File: src/rtl/timing_ring_controller_if.sv
// timing_ring_controller_if: run-control and trigger-bank signals of the timing ring controller
interface timing_ring_controller_if #(parameter int NPOS = 10);
  logic            i_start;
  logic            i_stop;
  logic            i_single;
  logic            i_hold;
  logic [NPOS-1:0] i_trig_q;
  logic [NPOS-1:0] o_ring;
  logic [NPOS-1:0] o_gate_set;
  logic [NPOS-1:0] o_gate_clr;
  logic            o_ac_set;
  logic [NPOS-1:0] o_rst_clr_n;
  logic            o_running;
  logic            o_cycle_end;
  logic            o_fault;
  modport master (
    output i_start, i_stop, i_single, i_hold, i_trig_q,
    input  o_ring, o_gate_set, o_gate_clr, o_ac_set, o_rst_clr_n, o_running, o_cycle_end, o_fault
  );
  modport slave (
    input  i_start, i_stop, i_single, i_hold, i_trig_q,
    output o_ring, o_gate_set, o_gate_clr, o_ac_set, o_rst_clr_n, o_running, o_cycle_end, o_fault
  );
endinterface

File: src/rtl/timing_ring_controller.sv
// timing_ring_controller: sequences a one-hot trigger ring with start/stop/single/hold control and ring checking
module timing_ring_controller #(
  parameter int NPOS   = 10,
  parameter bit CHK_EN = 1'b1
) (
  input logic                      x,
  input logic                      rst,
  timing_ring_controller_if.slave  bus
);
  typedef enum logic [1:0] {S_IDLE, S_CLEAR, S_RUN, S_FINISH} state_t;
  state_t          r_state, w_state;
  logic [NPOS-1:0] r_ring, r_gate_set, r_gate_clr, r_rst_clr_n;
  logic [NPOS-1:0] w_ring, w_gate_set, w_gate_clr, w_rst_clr_n, w_rot;
  logic            r_ac_set, r_running, r_cycle_end, r_fault, r_stop, r_start, r_chk;
  logic            w_ac_set, w_running, w_fault, w_stop, w_chk, w_frz;
  logic            w_bad, w_adv, w_end, w_done;
  assign w_bad  = CHK_EN && r_chk && (bus.i_trig_q != r_ring);
  assign w_adv  = r_state == S_RUN && !bus.i_hold && !w_bad;
  assign w_end  = w_adv && r_ring[NPOS-1];
  assign w_done = w_end && (bus.i_single || r_stop || bus.i_stop);
  assign w_rot  = {r_ring[NPOS-2:0], r_ring[NPOS-1]};
  always_ff @(posedge x) begin
    if (rst) begin
      r_state     <= S_IDLE;
      r_ring      <= '0;
      r_gate_set  <= '0;
      r_gate_clr  <= '0;
      r_ac_set    <= 1'b0;
      r_rst_clr_n <= '1;
      r_running   <= 1'b0;
      r_cycle_end <= 1'b0;
      r_fault     <= 1'b0;
      r_stop      <= 1'b0;
      r_start     <= 1'b0;
      r_chk       <= 1'b0;
    end else begin
      r_state     <= w_state;
      r_ring      <= w_ring;
      r_gate_set  <= w_gate_set;
      r_gate_clr  <= w_gate_clr;
      r_ac_set    <= w_ac_set;
      r_rst_clr_n <= w_rst_clr_n;
      r_running   <= w_running;
      r_cycle_end <= w_end;
      r_fault     <= w_fault;
      r_stop      <= w_stop;
      r_start     <= bus.i_start && r_state == S_IDLE;
      r_chk       <= w_chk;
    end
  end
  always_comb begin
    w_state = r_state;
    unique case (r_state)
      S_IDLE:   w_state = r_start ? S_CLEAR : S_IDLE;
      S_CLEAR:  w_state = S_RUN;
      S_RUN:    w_state = (w_bad || w_done) ? S_FINISH : S_RUN;
      S_FINISH: w_state = S_IDLE;
    endcase
  end
  // a held ring keeps its gates; leaving RUN drops everything to zero
  always_comb begin
    w_frz       = r_state == S_RUN && bus.i_hold;
    w_ring      = w_state != S_RUN ? '0 : r_state == S_CLEAR ? NPOS'(1) : w_adv ? w_rot : r_ring;
    w_gate_clr  = w_state != S_RUN ? '0 : w_frz ? r_gate_clr : w_ring;
    w_gate_set  = w_state != S_RUN ? '0 : w_frz ? r_gate_set : {w_ring[NPOS-2:0], w_ring[NPOS-1]};
    w_ac_set    = w_state == S_RUN && !bus.i_hold;
    w_rst_clr_n = w_state == S_CLEAR ? '0 : '1;
    w_running   = w_state != S_IDLE;
    w_fault     = r_fault || w_bad;
    w_chk       = w_adv && w_state == S_RUN;
    w_stop      = r_state == S_FINISH ? 1'b0 :
                  r_stop || (bus.i_stop && (r_state != S_IDLE || bus.i_start || r_start));
  end
  assign bus.o_ring      = r_ring;
  assign bus.o_gate_set  = r_gate_set;
  assign bus.o_gate_clr  = r_gate_clr;
  assign bus.o_ac_set    = r_ac_set;
  assign bus.o_rst_clr_n = r_rst_clr_n;
  assign bus.o_running   = r_running;
  assign bus.o_cycle_end = r_cycle_end;
  assign bus.o_fault     = r_fault;
  a_ring_onehot: assert property (@(posedge x) disable iff (rst)
    (r_state == S_RUN) ? $onehot(r_ring) : (r_ring == '0));
endmodule
File: src/flat_wrapper.sv
// flat-port wrapper written by rule: the top's interface ports become plain ports
module timing_ring_controller_flat 
#(
  parameter int NPOS   = 10,
  parameter bit CHK_EN = 1'b1
)
  (x, rst, bus_i_start, bus_i_stop, bus_i_single, bus_i_hold, bus_i_trig_q, bus_o_ring, bus_o_gate_set, bus_o_gate_clr, bus_o_ac_set, bus_o_rst_clr_n, bus_o_running, bus_o_cycle_end, bus_o_fault);
  timing_ring_controller_if #(.NPOS(NPOS)) bus_i ();
  input logic x;
  input logic rst;
  input wire logic [$bits(bus_i.i_start)-1:0] bus_i_start;
  input wire logic [$bits(bus_i.i_stop)-1:0] bus_i_stop;
  input wire logic [$bits(bus_i.i_single)-1:0] bus_i_single;
  input wire logic [$bits(bus_i.i_hold)-1:0] bus_i_hold;
  input wire logic [$bits(bus_i.i_trig_q)-1:0] bus_i_trig_q;
  output wire logic [$bits(bus_i.o_ring)-1:0] bus_o_ring;
  output wire logic [$bits(bus_i.o_gate_set)-1:0] bus_o_gate_set;
  output wire logic [$bits(bus_i.o_gate_clr)-1:0] bus_o_gate_clr;
  output wire logic [$bits(bus_i.o_ac_set)-1:0] bus_o_ac_set;
  output wire logic [$bits(bus_i.o_rst_clr_n)-1:0] bus_o_rst_clr_n;
  output wire logic [$bits(bus_i.o_running)-1:0] bus_o_running;
  output wire logic [$bits(bus_i.o_cycle_end)-1:0] bus_o_cycle_end;
  output wire logic [$bits(bus_i.o_fault)-1:0] bus_o_fault;
  assign bus_i.i_start = bus_i_start;
  assign bus_i.i_stop = bus_i_stop;
  assign bus_i.i_single = bus_i_single;
  assign bus_i.i_hold = bus_i_hold;
  assign bus_i.i_trig_q = bus_i_trig_q;
  assign bus_o_ring = bus_i.o_ring;
  assign bus_o_gate_set = bus_i.o_gate_set;
  assign bus_o_gate_clr = bus_i.o_gate_clr;
  assign bus_o_ac_set = bus_i.o_ac_set;
  assign bus_o_rst_clr_n = bus_i.o_rst_clr_n;
  assign bus_o_running = bus_i.o_running;
  assign bus_o_cycle_end = bus_i.o_cycle_end;
  assign bus_o_fault = bus_i.o_fault;
  timing_ring_controller #(.NPOS(NPOS), .CHK_EN(CHK_EN)) u_core (.x(x), .rst(rst), .bus(bus_i));
endmodule
File: config.mk
export PLATFORM = ihp-sg13g2
export DESIGN_NAME = timing_ring_controller_flat
export DESIGN_NICKNAME = d
export VERILOG_FILES = /design/src/rtl/timing_ring_controller_if.sv /design/src/rtl/timing_ring_controller.sv /design/src/flat_wrapper.sv
export SDC_FILE = /design/constraint.sdc
export NUM_CORES = 1
export LEC_CHECK = 0
export ABC_AREA = 1
export ABC_CLOCK_PERIOD_IN_PS = 1200
export BUFFER_PORTS_ARGS = -buffer_cell sg13g2_buf_2
export CORE_MARGIN = 20
export CORE_UTILIZATION = 46
export CTS_CLUSTER_DIAMETER = 40
export CTS_CLUSTER_SIZE = 7
export DETAILED_ROUTE_END_ITERATION = 8
export PLACE_DENSITY_LB_ADDON = 0.08
export SETUP_SLACK_MARGIN = 0.1
export SLEW_MARGIN = 0
export SYNTH_ARGS = -nofsm -noshare
export SYNTH_HDL_FRONTEND = slang
export SYNTH_SLANG_ARGS = --single-unit
File: constraint.sdc
create_clock -name x -period 1.2 [get_ports x]
set_input_delay 0.06 -clock x [delete_from_list [all_inputs] [get_ports x]]
set_output_delay 0.06 -clock x [all_outputs]
set_load 0.1 [all_outputs]
### Word level (Yosys, flattened, before mapping)

Index checks and enable logic that the tools add are counted.

| word-level totals | value |
|---|---|
| input port bits | 16 |
| word-level logic and storage cells | 50 |
| output and inout bits | 44 |
| register bits after elaboration | 49 |

| operators by class | value |
|---|---|
| reduce and logical (&&, ||, !) cells | 24 |
| multiplexer cells | 7 |
| eq/ne operators | 7 |

Operators with widths:

| cell | count |
|---|---|
| 10-bit two-way mux | 4 |
| 1-bit logical AND | 10 |
| 10-bit != test | 1 |
| 2-bit case mux with 4 select lines | 1 |
| 1-bit logical OR | 7 |
| 2-bit equality test, second input constant | 3 |
| 2-bit by 1-bit equality test with 1-bit output, second input constant | 2 |
| 2-bit nonzero test | 2 |
| 2-bit OR reduction | 2 |
| 1-bit logical NOT | 2 |
| 2-bit logical NOT | 1 |
| 1-bit two-way mux | 2 |
| 2-bit != test, second input constant | 1 |

### Depth between registers and ports, before layout

Gate-level depths: netlist of run 1.

| logic depth | value |
|---|---|
| depth after elaboration | 11 |
| gate-level depth with buffers | 13 |
| depth with buffers taken out | 13 |

### Worst setup path before layout of run 1

Ideal clock, no wire load.

| path | value |
|---|---|
| kind | reg-to-reg |
| start | register u_core.r_ring[6] (netlist: u_core.bus.o_ring[6]) |
| end | register u_core.r_gate_clr[2] (netlist: u_core.bus.o_gate_clr[2]) |
| stages on the path, launching flop included | 12 |
| path buffers | 1 |
| slack | -0.273 ns |
| setup time | 0.125 ns |
| period minus slack after synthesis | 1.473 ns |
| data required time | 1.075 ns |
| data arrival time | 1.348 ns |
| cell sequence | dfrbpq_1 > xnor2_1 > nand2_1 > nor2_1 > nand3_1 > nand2_2 > nand2_2 > buf_4 > nor2_1 > nor3_2 > nand2_1 > a21oi_2 |

| on the way | value |
|---|---|
| word-level cells in the longest chain between the ends | 11 |
| elaborated cells on any way between the ends | 14 |
| classes of those cells | 2 x eq/ne; 5 x mux; 7 x reduce/logical |

RTL lines:

| what | RTL line | source |
|---|---|---|
| start, declared | timing_ring_controller.sv:12 | `logic [NPOS-1:0] r_ring, r_gate_set, r_gate_clr, r_rst_clr_n;` |
| start signal, assigned | timing_ring_controller.sv:38 | `r_ring <= w_ring;` |
| 10-bit != test * | timing_ring_controller.sv:17 | `assign w_bad = CHK_EN && r_chk && (bus.i_trig_q != r_ring);` |
| 1-bit logical AND * | timing_ring_controller.sv:17 |  |
| 1-bit logical NOT | timing_ring_controller.sv:18 | `assign w_adv = r_state == S_RUN && !bus.i_hold && !w_bad;` |
| 1-bit logical AND | timing_ring_controller.sv:18 |  |
| 1-bit logical AND | timing_ring_controller.sv:19 | `assign w_end = w_adv && r_ring[NPOS-1];` |
| 1-bit logical AND | timing_ring_controller.sv:20 | `assign w_done = w_end && (bus.i_single \|\| r_stop \|\| bus.i_stop);` |
| 1-bit logical OR | timing_ring_controller.sv:56 | `S_RUN: w_state = (w_bad \|\| w_done) ? S_FINISH : S_RUN;` |
| 1-bit two-way mux | timing_ring_controller.sv:56 |  |
| 2-bit case mux with 4 select lines | timing_ring_controller.sv:53 | `unique case (r_state)` |
| 2-bit != test | timing_ring_controller.sv:63, timing_ring_controller.sv:64 |  |
| 10-bit two-way mux / 2-bit OR reduction (equally long branches) | - |  |
| end signal, assigned | timing_ring_controller.sv:40 | `r_gate_clr <= w_gate_clr;` |
| end, declared | timing_ring_controller.sv:12 |  |

Every way passes the cells marked *; elsewhere a longest branch is shown, timed or not.
A chain may end at the register's enable or synchronous reset.

### Worst setup path in the final report of run 1

| path | value |
|---|---|
| start | register u_core.r_ring[2] (netlist: u_core.bus.o_ring[2]) |
| end | register u_core.r_ring[8] (netlist: u_core.bus.o_ring[8]) |

| on the way | value |
|---|---|
| word-level cells in the longest chain between the ends | 11 |
| elaborated cells on any way between the ends | 13 |
| classes of those cells | 2 x eq/ne; 5 x mux; 6 x reduce/logical |

RTL lines:

| what | RTL line | source |
|---|---|---|
| 10-bit != test * | timing_ring_controller.sv:17 |  |
| 1-bit logical AND * | timing_ring_controller.sv:17 |  |
| 1-bit logical NOT | timing_ring_controller.sv:18 |  |
| 1-bit logical AND | timing_ring_controller.sv:18 |  |
| 1-bit logical AND | timing_ring_controller.sv:19 |  |
| 1-bit logical AND | timing_ring_controller.sv:20 |  |
| 1-bit logical OR | timing_ring_controller.sv:56 |  |
| 1-bit two-way mux | timing_ring_controller.sv:56 |  |
| 2-bit case mux with 4 select lines | timing_ring_controller.sv:53 |  |
| 2-bit != test | timing_ring_controller.sv:63 | `w_ring = w_state != S_RUN ? '0 : r_state == S_CLEAR ? NPOS'(1) : w_adv ? w_rot : r_ring;` |
| 10-bit two-way mux * | timing_ring_controller.sv:63 |  |

Marked as above.

==> metrics, run 1 <==
post-DP HPWL 4880 µm; core area 0.00595 mm²; syn_area_per_cell 14.6 µm²; clock root buffer buf_4; Rows 20; violated checks setup timing; Net Sw Frac 0.193; count leader, synth nor2_1; clock share of power 0.261; Comb pwr share 0.112; Net count, final 327; Port Buffers 59; GP Congestion 0.548; Num Clock Sinks 30; dpl cell area 0.00373 mm²; final critical-path required period 1.31 ns; # setup viols final 20; chip height 119 µm; Max Clock Freq 763 MHz; most area-hungry cell type in the Yosys netlist dfrbpq_1; status complete, but fails checks; Layout fillers 311; worst reg2reg startpoint u_core.bus.o_ring[2]; worst-margin pin slew 0.250 ns; worst-skew pair later-pin latency 0.22 ns; P_sw 0.000423 W; Avg WL per Cell 19.7 µm; Mapped Area 0.00289 mm²; post-synthesis sequential element count 30; RSZ-0062 raised after global routing true; Worst setup EP type register; count of cell types in the netlist 22; Vias 1499; vias in the first global route 1569; Reg-to-Reg End u_core.bus.o_ring[8]; post-route setup TNS -0.836 ns; CTS tree built; Leak Pwr 133 nW; Worst Hold Path Cells 2; fraction of the yosys area taken by sequential cells 0.508; DRT antenna net count 0; area of the multi-input gates 0.00133 mm²; Worst Path Required 1.29 ns; Max VDD drop 3.73 mV; synth cell count leaders 44 x nor2_1, 30 x dfrbpq_1, 24 x buf_1; largest net degree at the start of global routing 9; area grow syn2layout 45.4%; Tot Pwr 0.00219 W; WP data arrival 1.40 ns; R2R Setup Slk -0.11 ns; Metal2 WL 3180 µm; Clock Skew 0.00580 ns; initial antenna violation count 0; residual DRC count 0; antenna fix cells 0; # IOs 60; Power Density 521 mW/mm²; Pins Over Slew Limit 0; max-cap violation count 0; sequential cell fraction of total power 0.628; hold endpoint u_core.r_state[0]; Crit Path Class reg -> reg; Worst slew margin 0.900; routed length on Metal3 2930 µm; Vias/cell 4.74; Post-synth top flop dfrbpq_1; Util after Layout 0.706; Synth area leaders dfrbpq_1 51%, nor2_1 11%, buf_1 6.0%, nand2_1 4.8%, nand3_1 4.4%; Initial DRT Pass Iterations 4; register area 0.00149 mm²; Die Wd 119 µm; Tap Cells 0; Post-Route WL 6240 µm; Reg clk slew, reported paths 0.04 ns; clock buffer depth 2; reg2reg path depth 15; final worst slack -0.111 ns; total gr overflow 0; worst-path fanout max 4; total CTS buffers 9; share of post-route cells with drive strength above 1 0.437; max-fanout violation count 0; Synth Warn # 1; die area 0.0142 mm²; Final Hold Viols 0; global-route wire length before repair 9510 µm; H-Tree Depth 3; hold path startpoint rst; routed wl Metal4 127 µm; Initial Utilization 0.486; Hold WC Path Type in -> reg; Pint 0.00177 W; fin area 0.00420 mm²; Iter 0 DRT Violations 67; Synth top area share 0.508; Syn Inst Count 198; period utilization 1.09; overall routing resource usage 0.0622; Worst Setup Start Kind register
-- per-stage QoR --
step,std cells,worst slack (ns),hold slack [ns]
after floorplan,227,-0.0819,0.116
after global placement,290,-0.0771,0.199
after detailed placement,290,-0.0705,0.199
after CTS,312,-0.0500,0.0101
after global routing,316,-0.234,0.0194
final,316,-0.111,0.0267
-- cells in the final DEF, fill, tap and decap left out, types with 10 or more instances in the layout --
cell | netlist | layout
buf_2 | 0 | 63
buf_1 | 24 | 34
tiehi | 1 | 30
nor2_1 | 44 | 28
dfrbpq_1 | 30 | 20
nor2_2 | 1 | 17
nand2_2 | 4 | 15
nand3_1 | 14 | 14
nand2b_1 | 11 | 11
buf_4 | 2 | 10
dfrbpq_2 | 0 | 10
-- final cells by class --
| class | instances | share of cell area |
|---|---|---|
| flip-flops and latches | 30 | 0.354 |
| multi-input cells | 131 | 0.316 |
| repair buffers | 99 | 0.220 |
| tie cells | 30 | 0.0518 |
| clock buffers | 14 | 0.0397 |
| inverters | 10 | 0.0160 |
| clock inverters | 2 | 0.00259 |
-- worst max-delay path, cell delays in order, from the launching register on --
cell and delay (ns):
dfrbpq_2 0.20, inv_4 0.03, nor2_2 0.02, nor2_1 0.06
nand2_1 0.05, nor2b_1 0.06, nand3_1 0.11, nand2_2 0.08
nand2_2 0.08, inv_4 0.05, buf_1 0.07, nor2_1 0.05
nor3_2 0.10, nand2_2 0.09, buf_1 0.08, nor2_1 0.05
-- power groups by stage --
stage / logic [W] / clock network [W] / registers [W]
after detailed placement: 0.000220 / 0 / 0.00139
after global routing: 0.000262 / 0.000633 / 0.00137
after CTS: 0.000232 / 0.000584 / 0.00137
after floorplan: 0.000132 / 0 / 0.00142
final: 0.000244 / 0.000571 / 0.00138
after global placement: 0.000219 / 0 / 0.00139
-- worst max-delay path by stage --
| stage | slack, ns | to | from | depth (start not counted) |
|---|---|---|---|---|
| global placement | -0.08 | u_core.bus.o_gate_clr[3] | u_core.bus.o_ring[6] | 12 |
| floorplan | -0.08 | u_core.bus.o_gate_clr[2] | u_core.bus.o_ring[6] | 11 |
| finish | -0.11 | u_core.bus.o_ring[8] | u_core.bus.o_ring[2] | 15 |
| global route | -0.23 | u_core.bus.o_ring[8] | u_core.bus.o_ring[5] | 13 |
| CTS | -0.05 | u_core.bus.o_ring[2] | u_core.bus.o_ring[2] | 13 |
| detailed placement | -0.07 | u_core.bus.o_ring[2] | u_core.bus.o_ring[6] | 12 |
-- cells by family (layout without fill, tap and decap cells) --
| logic type | count (synthesis) | after routing | synth area share |
|---|---|---|---|
| simple gates | 108 | 108 | 0.307 |
| compound gates | 15 | 15 | 0.0490 |
| flops | 30 | 30 | 0.508 |
| other cells | 1 | 30 | 0.00251 |
| xor+xnor | 8 | 8 | 0.0402 |
| buf+inv | 36 | 125 | 0.0929 |
-- flip-flops by register name, summed over array words and instances, names as in the netlist --
signal                  flops
u_core.bus.o_ring          10
u_core.bus.o_gate_clr       9
u_core.r_state              2
u_core.bus.o_ac_set         1
u_core.bus.o_cycle_end      1
u_core.bus.o_fault          1
u_core.bus.o_gate_set       1
u_core.bus.o_rst_clr_n      1
u_core.bus.o_running        1
u_core.r_chk                1
u_core.r_start              1
u_core.r_stop               1
-- routing by layer --
| metal | GRT usage | part of all wire | vias up |
|---|---|---|---|
| Metal1 | - | - | 837 |
| Metal2 | 0.145 | 0.51 | 644 |
| Metal3 | 0.108 | 0.47 | 18 |
| Metal4 | 0 | 0.020 | 0 |
| Metal5 | 0 | 0 | - |
-- repair_timing --
| action | CTS | global route |
|---|---|---|
| endpoints found under the hold margin | 1 | 1 |
| setup buffers | 5 | 3 |
| gates resized for setup | 23 | 23 |
| pin swaps | 13 | 11 |
| setup endpoints to repair | 24 | 25 |
| hold buffers | 1 | 1 |
No activity file was read; power rests on OpenSTA's default activity.
==> run 2, diff against run 1 <==
Settings changed: PLACE_DENSITY set to 0.82, PLACE_DENSITY_LB_ADDON 0.08 to unset, SKIP_LAST_GASP set to 1.
==> run 2 against run 1 <==
The run still ends with setup timing unresolved. Final cell count up 0.95%. Flip-flop and latch count unchanged. Critical path depth down 1. Sequential power about the same. Setup slack better by 0.039 ns. Clock skew about the same. Non-clock buffer count up 4. Critical endpoint is now u_core.bus.o_gate_clr[0]. Sequential share of layout area down 0.72 points. Design area up 2.1%. Count of clock-buffer cells in the layout down 1. Largest power group unchanged.
==> metrics, run 2 (synthesis results as in run 1) <==
Rows 20 (unchanged); Worst Setup Start Kind register; Post-Route WL 6980 µm (+12%); max FFs per register 10 (unchanged); most frequent cells in the layout 64 x buf_2, 36 x buf_1, 30 x tiehi; Die Wd 119 µm (unchanged); Worst slew margin 0.900 (about the same); period utilization 1.06 (-0.0326); vias in the first global route 1566 (-0.19%); max-fanout violation count 0 (unchanged); Tap Cells 0 (unchanged); Reg clk slew, reported paths 0.04 ns (about the same); Avg WL per Cell 21.9 µm (+11%); Worst setup EP type register; Worst Path Required 1.30 ns (about the same); Crit Path Class reg -> reg; total CTS buffers 9 (unchanged); # setup viols final 22 (+10%); chip height 119 µm (unchanged); max-cap violation count 0 (unchanged); violated checks setup timing; Final Hold Viols 0 (unchanged); Iter 0 DRT Violations 104 (+55%); share of post-route cells with drive strength above 1 0.461 (+0.0241); Hold WC Path Type in -> reg; CTS tree built; RSZ-0062 raised after global routing true; dpl cell area 0.00374 mm² (+0.34%); Clock Skew 0.00581 ns (+0.00000862 ns); Tot Pwr 0.00220 W (+0.30%); Util after Layout 0.721 (+0.0146); Leak Pwr 137 nW (+3.1%); Num Clock Sinks 30 (unchanged); Net count, final 331 (+1.2%); DRT antenna net count 0 (unchanged); final critical-path required period 1.27 ns (-0.0391 ns); Max VDD drop 4.29 mV (+15%); clock buffer depth 2 (unchanged); die area 0.0142 mm² (unchanged); area grow syn2layout 48.5%; total gr overflow 0 (unchanged); clock root buffer buf_4; area of the multi-input gates 0.00136 mm² (+2.5%); worst-margin pin slew 0.252 ns (+0.00193 ns); fin area 0.00429 mm² (+2.1%); Initial DRT Pass Iterations 4 (unchanged); Port Buffers 59 (unchanged); GP Congestion 0.516 (-5.8%); antenna fix cells 0 (unchanged); worst-skew pair later-pin latency 0.22 ns (about the same); Initial Utilization 0.486 (unchanged); # IOs 60 (unchanged); residual DRC count 0 (unchanged); global-route wire length before repair 10100 µm (+5.8%); core area 0.00595 mm² (unchanged); initial antenna violation count 0 (unchanged); overall routing resource usage 0.0660 (+0.00380); final worst slack -0.0718 ns (+0.0391 ns); largest net degree at the start of global routing 9 (unchanged); Power Density 512 mW/mm² (-1.7%); Max Clock Freq 786 MHz (+3.1%); worst-path fanout max 5 (+1); Vias/cell 4.92 (+3.7%); WP data arrival 1.37 ns (-0.03 ns); post-DP HPWL 5130 µm (+5.2%); register area 0.00149 mm² (unchanged); H-Tree Depth 3 (unchanged); Pins Over Slew Limit 0 (unchanged); commonest non-fill, non-tap cell in the layout buf_2; Vias 1569 (+4.7%); Layout fillers 263 (-15%); status complete, but fails checks
-- run 2: layout make-up --
class                      count  area share
multi-input combinational    131       0.318
tie                           30      0.0507
timing repair buffer         103       0.230
clock buffer                  13      0.0372
inverter                      10      0.0156
sequential                    30       0.347
clock inverter                 2     0.00254
-- run 2: layer usage --
metal | GRT usage | routed length [µm] | vias up
Metal5 | 0 | 0 | -
Metal1 | - | - | 843
Metal3 | 0.0963 | 2850 | 39
Metal4 | 0 | 257 | 0
Metal2 | 0.179 | 3870 | 687
-- run 2: what timing repair did --
item,4_1_cts,5_1_grt
pin swaps,20,14
setup buffers,5,5
gates resized for setup,37,21
endpoints found under the hold margin,1,1
hold buffers,1,1
setup endpoints to repair,24,24
-- run 2: stage by stage --
stage	TNS (ns)	setup WS [ns]	cells	hold WS, ns
after floorplan	-1.37	-0.0819	227	0.116
after global placement	-0.117	-0.0411	292	0.201
after detailed placement	-0.556	-0.0698	292	0.208
after CTS	-0.294	-0.0387	313	0.00543
after global routing	-3.50	-0.184	319	0.0104
final	-0.725	-0.0718	319	0.0173
-- run 2: where the power goes --
part,switching [W],internal (W)
logic,0.000181,0.0000798
clock network,0.000244,0.000316
registers,0.00000535,0.00137
total,0.000431,0.00177
-- run 2: worst paths after layout --
check / slack, ns / end / from / depth (start not counted)
max: -0.07 / u_core.bus.o_gate_clr[0] / u_core.bus.o_ring[2] / 14
min reg2reg: 0.32 / u_core.bus.o_fault / u_core.bus.o_fault / 2
max reg2reg: -0.07 / u_core.bus.o_gate_clr[0] / u_core.bus.o_ring[2] / 14
min: 0.02 / u_core.bus.o_cycle_end / rst / 2
-- run 2: worst max-delay path, cell delays in order, from the launching register on --
cell	delay, ns
dfrbpq_2	0.20
inv_4	0.02
nor2_2	0.03
nor2_2	0.05
nand2_1	0.05
nor2b_1	0.07
nand3_1	0.11
nand2_2	0.08
nand2_2	0.09
buf_1	0.10
buf_2	0.08
nand2_2	0.03
nand3_1	0.12
nand2_2	0.08
a21oi_2	0.06
==> run 3, diff against run 2 <==
Settings changed: CORE_UTILIZATION 46 to 47, CTS_BUF_LIST set to sg13g2_buf_8, PLACE_DENSITY 0.82 to 0.84, TNS_END_PERCENT set to 50.
==> run 3 against run 2 <==
The flow still finishes with violations (setup timing). Clock skew shrank 0.0028 ns. Critical path depth down 2. Via count increased by 1.7%. Non-clock buffer count is 3 lower.
==> metrics, run 3 (synthesis results as in run 1) <==
status complete, but fails checks; violated checks setup timing; Vias/cell 5.03 (+2.4%); WP data arrival 1.36 ns (about the same); final worst slack -0.120 ns (-0.0482 ns); Power Density 597 mW/mm² (+17%); crit path cell chain xnor2_1, nand2_2, nor2b_2, nand3_1, nand2_2, nand2_2, buf_8, buf_1, nor2_1, nor3_1, nand2_2, a21oi_2; largest stage delay on the critical path 0.19 ns (about the same); reg2reg path depth 12 (-2); largest net degree at the start of global routing 9 (unchanged); share of post-route cells with drive strength above 1 0.394 (-0.0665); hold endpoint u_core.bus.o_ac_set; commonest non-fill, non-tap cell in the layout buf_2; Port Buffers 59 (unchanged); Crit Path Class reg -> reg; Worst setup EP type register; Clock Skew 0.00297 ns (-0.00284 ns); fin area 0.00421 mm² (-1.9%); die area 0.0140 mm² (-1.4%); core area 0.00591 mm² (-0.61%); Metal2 WL 3810 µm (-1.5%); routed wl Metal4 296 µm (+15%); Worst slew margin 0.906 (+0.00616); max-fanout violation count 0 (unchanged); most frequent cells in the layout 61 x buf_2, 36 x nor2_1, 34 x buf_1; Layout fillers 269 (+2.3%); DRT antenna net count 0 (unchanged); clock root buffer buf_8; initial antenna violation count 0 (unchanged); Avg WL per Cell 21.7 µm (-0.64%); area grow syn2layout 45.6%; Worst Path Required 1.24 ns (-0.06 ns); post-DP HPWL 5050 µm (-1.6%); overall routing resource usage 0.0673 (+0.00128); Fin Hold WS 0.0311 ns (+0.0139 ns); Leak Pwr 138 nW (+0.53%); Iter 0 DRT Violations 75 (-28%); Worst Hold Path Cells 2 (unchanged); Die Wd 118 µm (-0.71%); period utilization 1.10 (+0.0402); Worst Setup Start Kind register; GP Congestion 0.506 (-1.8%); Initial DRT Pass Iterations 4 (unchanged); clock buffer depth 2 (unchanged); Max VDD drop 4.37 mV (+1.8%); worst reg2reg startpoint u_core.bus.o_ring[0]; Net count, final 328 (-0.91%); worst-path fanout max 5 (unchanged); cts hold-fix bufs 0 (-1); most used cell, CP nand2_2; Reg clk slew, reported paths 0.03 ns (about the same); total CTS buffers 9 (unchanged); dpl cell area 0.00374 mm² (about the same); Post-Route WL 6890 µm (-1.3%); max-cap violation count 0 (unchanged); total gr overflow 0 (unchanged); Pins Over Slew Limit 0 (unchanged); worst-margin pin slew 0.236 ns (-0.0154 ns); # IOs 60 (unchanged); RSZ-0062 raised after global routing true; worst-skew pair later-pin latency 0.17 ns (-0.05 ns); vias in the first global route 1588 (+1.4%); final critical-path required period 1.32 ns (+0.0482 ns); H-Tree Depth 3 (unchanged); chip height 118 µm (-0.71%); crit-path leading delay family simple AND/OR/NAND/NOR gates; antenna fix cells 0 (unchanged); residual DRC count 0 (unchanged); Initial Utilization 0.489 (+0.00298); Tap Cells 0 (unchanged); Max Clock Freq 758 MHz (-3.7%); Reg-to-Reg End u_core.bus.o_gate_clr[5]; max FFs per register 10 (unchanged); # setup viols final 23 (+4.5%); Num Clock Sinks 30 (unchanged); Final Hold Viols 0 (unchanged); R2R Setup Slk -0.12 ns (-0.05 ns); Vias 1596 (+1.7%); Rows 20 (unchanged); CTS tree built; routed length on Metal3 2780 µm (-2.5%); hold path startpoint bus_i_hold; Hold WC Path Type in -> reg; global-route wire length before repair 10100 µm (+0.78%); Crit path buffers/inverters 2 (-1); CP max stage cell dfrbpq_2
## run 3: changes by cell type in the layout (fill, tap and decap cells not counted), moves of 2 or more
| cell | change |
|---|---|
| dlygate4sd3_1 | -2 |
| nor3_1 | +4 |
| buf_4 | -8 |
| inv_1 | +5 |
| buf_2 | -3 |
| nor3_2 | -4 |
| buf_1 | -2 |
| nor2_1 | +14 |
| buf_8 | +9 |
| nor2_2 | -14 |
## run 3: per-layer routing
layer   global-route usage  vias to the layer above  share of wire
Metal2               0.185                      702           0.55
Metal1                   -                      838              -
Metal4             0.00445                        0          0.043
Metal3              0.0929                       56           0.40
Metal5                   0                        -              0
## run 3: report_power, final
group          internal, W  switching (W)  total (W)
registers          0.00137     0.00000529    0.00138
logic            0.0000722       0.000178   0.000250
clock network     0.000567       0.000316   0.000883
total              0.00201       0.000499    0.00251
## run 3: worst max path at each step
stage,from,end,slack (ns),depth (start not counted)
floorplan,u_core.bus.o_ring[6],u_core.bus.o_gate_clr[2],-0.08,11
global placement,u_core.bus.o_ring[2],u_core.bus.o_gate_clr[4],-0.03,13
detailed placement,u_core.bus.o_ring[2],u_core.bus.o_gate_clr[6],-0.05,13
CTS,u_core.bus.o_ring[2],u_core.bus.o_gate_clr[3],-0.03,12
global route,u_core.bus.o_ring[0],u_core.bus.o_gate_clr[8],-0.25,12
finish,u_core.bus.o_ring[0],u_core.bus.o_gate_clr[5],-0.12,12
## run 3: what timing repair did
action / CTS / global route
hold endpoints to repair: 0 / 0
setup buffers: 6 / 4
pin swaps: 9 / 9
gates resized for setup: 23 / 9
setup endpoints to repair: 23 / 24
## run 3: worst register-to-register path: stages, from the launching register on
cell and delay, ns:
dfrbpq_2 0.19, xnor2_1 0.10, nand2_2 0.09, nor2b_2 0.06
nand3_1 0.10, nand2_2 0.08, nand2_2 0.11, buf_8 0.11
buf_1 0.10, nor2_1 0.08, nor3_1 0.07, nand2_2 0.06
a21oi_2 0.06
## run 3: layout make-up
cell class              count  area, µm²  share of cell area
multi-input cells         131       1280               0.303
tie cells                  30        218              0.0517
clock buffers               9        212              0.0504
flip-flops and latches     30       1490               0.353
inverters                  10       67.1              0.0159
clock inverters             7       38.1             0.00905
repair buffers            100        909               0.216
## run 3: metrics by stage
step,total power [W],util,instances,setup TNS (ns),setup WS [ns]
final,0.00251,0.712,317,-2.01,-0.120
after global routing,0.00258,0.712,317,-4.93,-0.245
after CTS,0.00251,0.701,313,-0.371,-0.0334
after detailed placement,0.00161,0.633,291,-0.298,-0.0457
after global placement,0.00161,0.633,291,-0.146,-0.0264
after floorplan,0.00155,-,227,-1.37,-0.0819
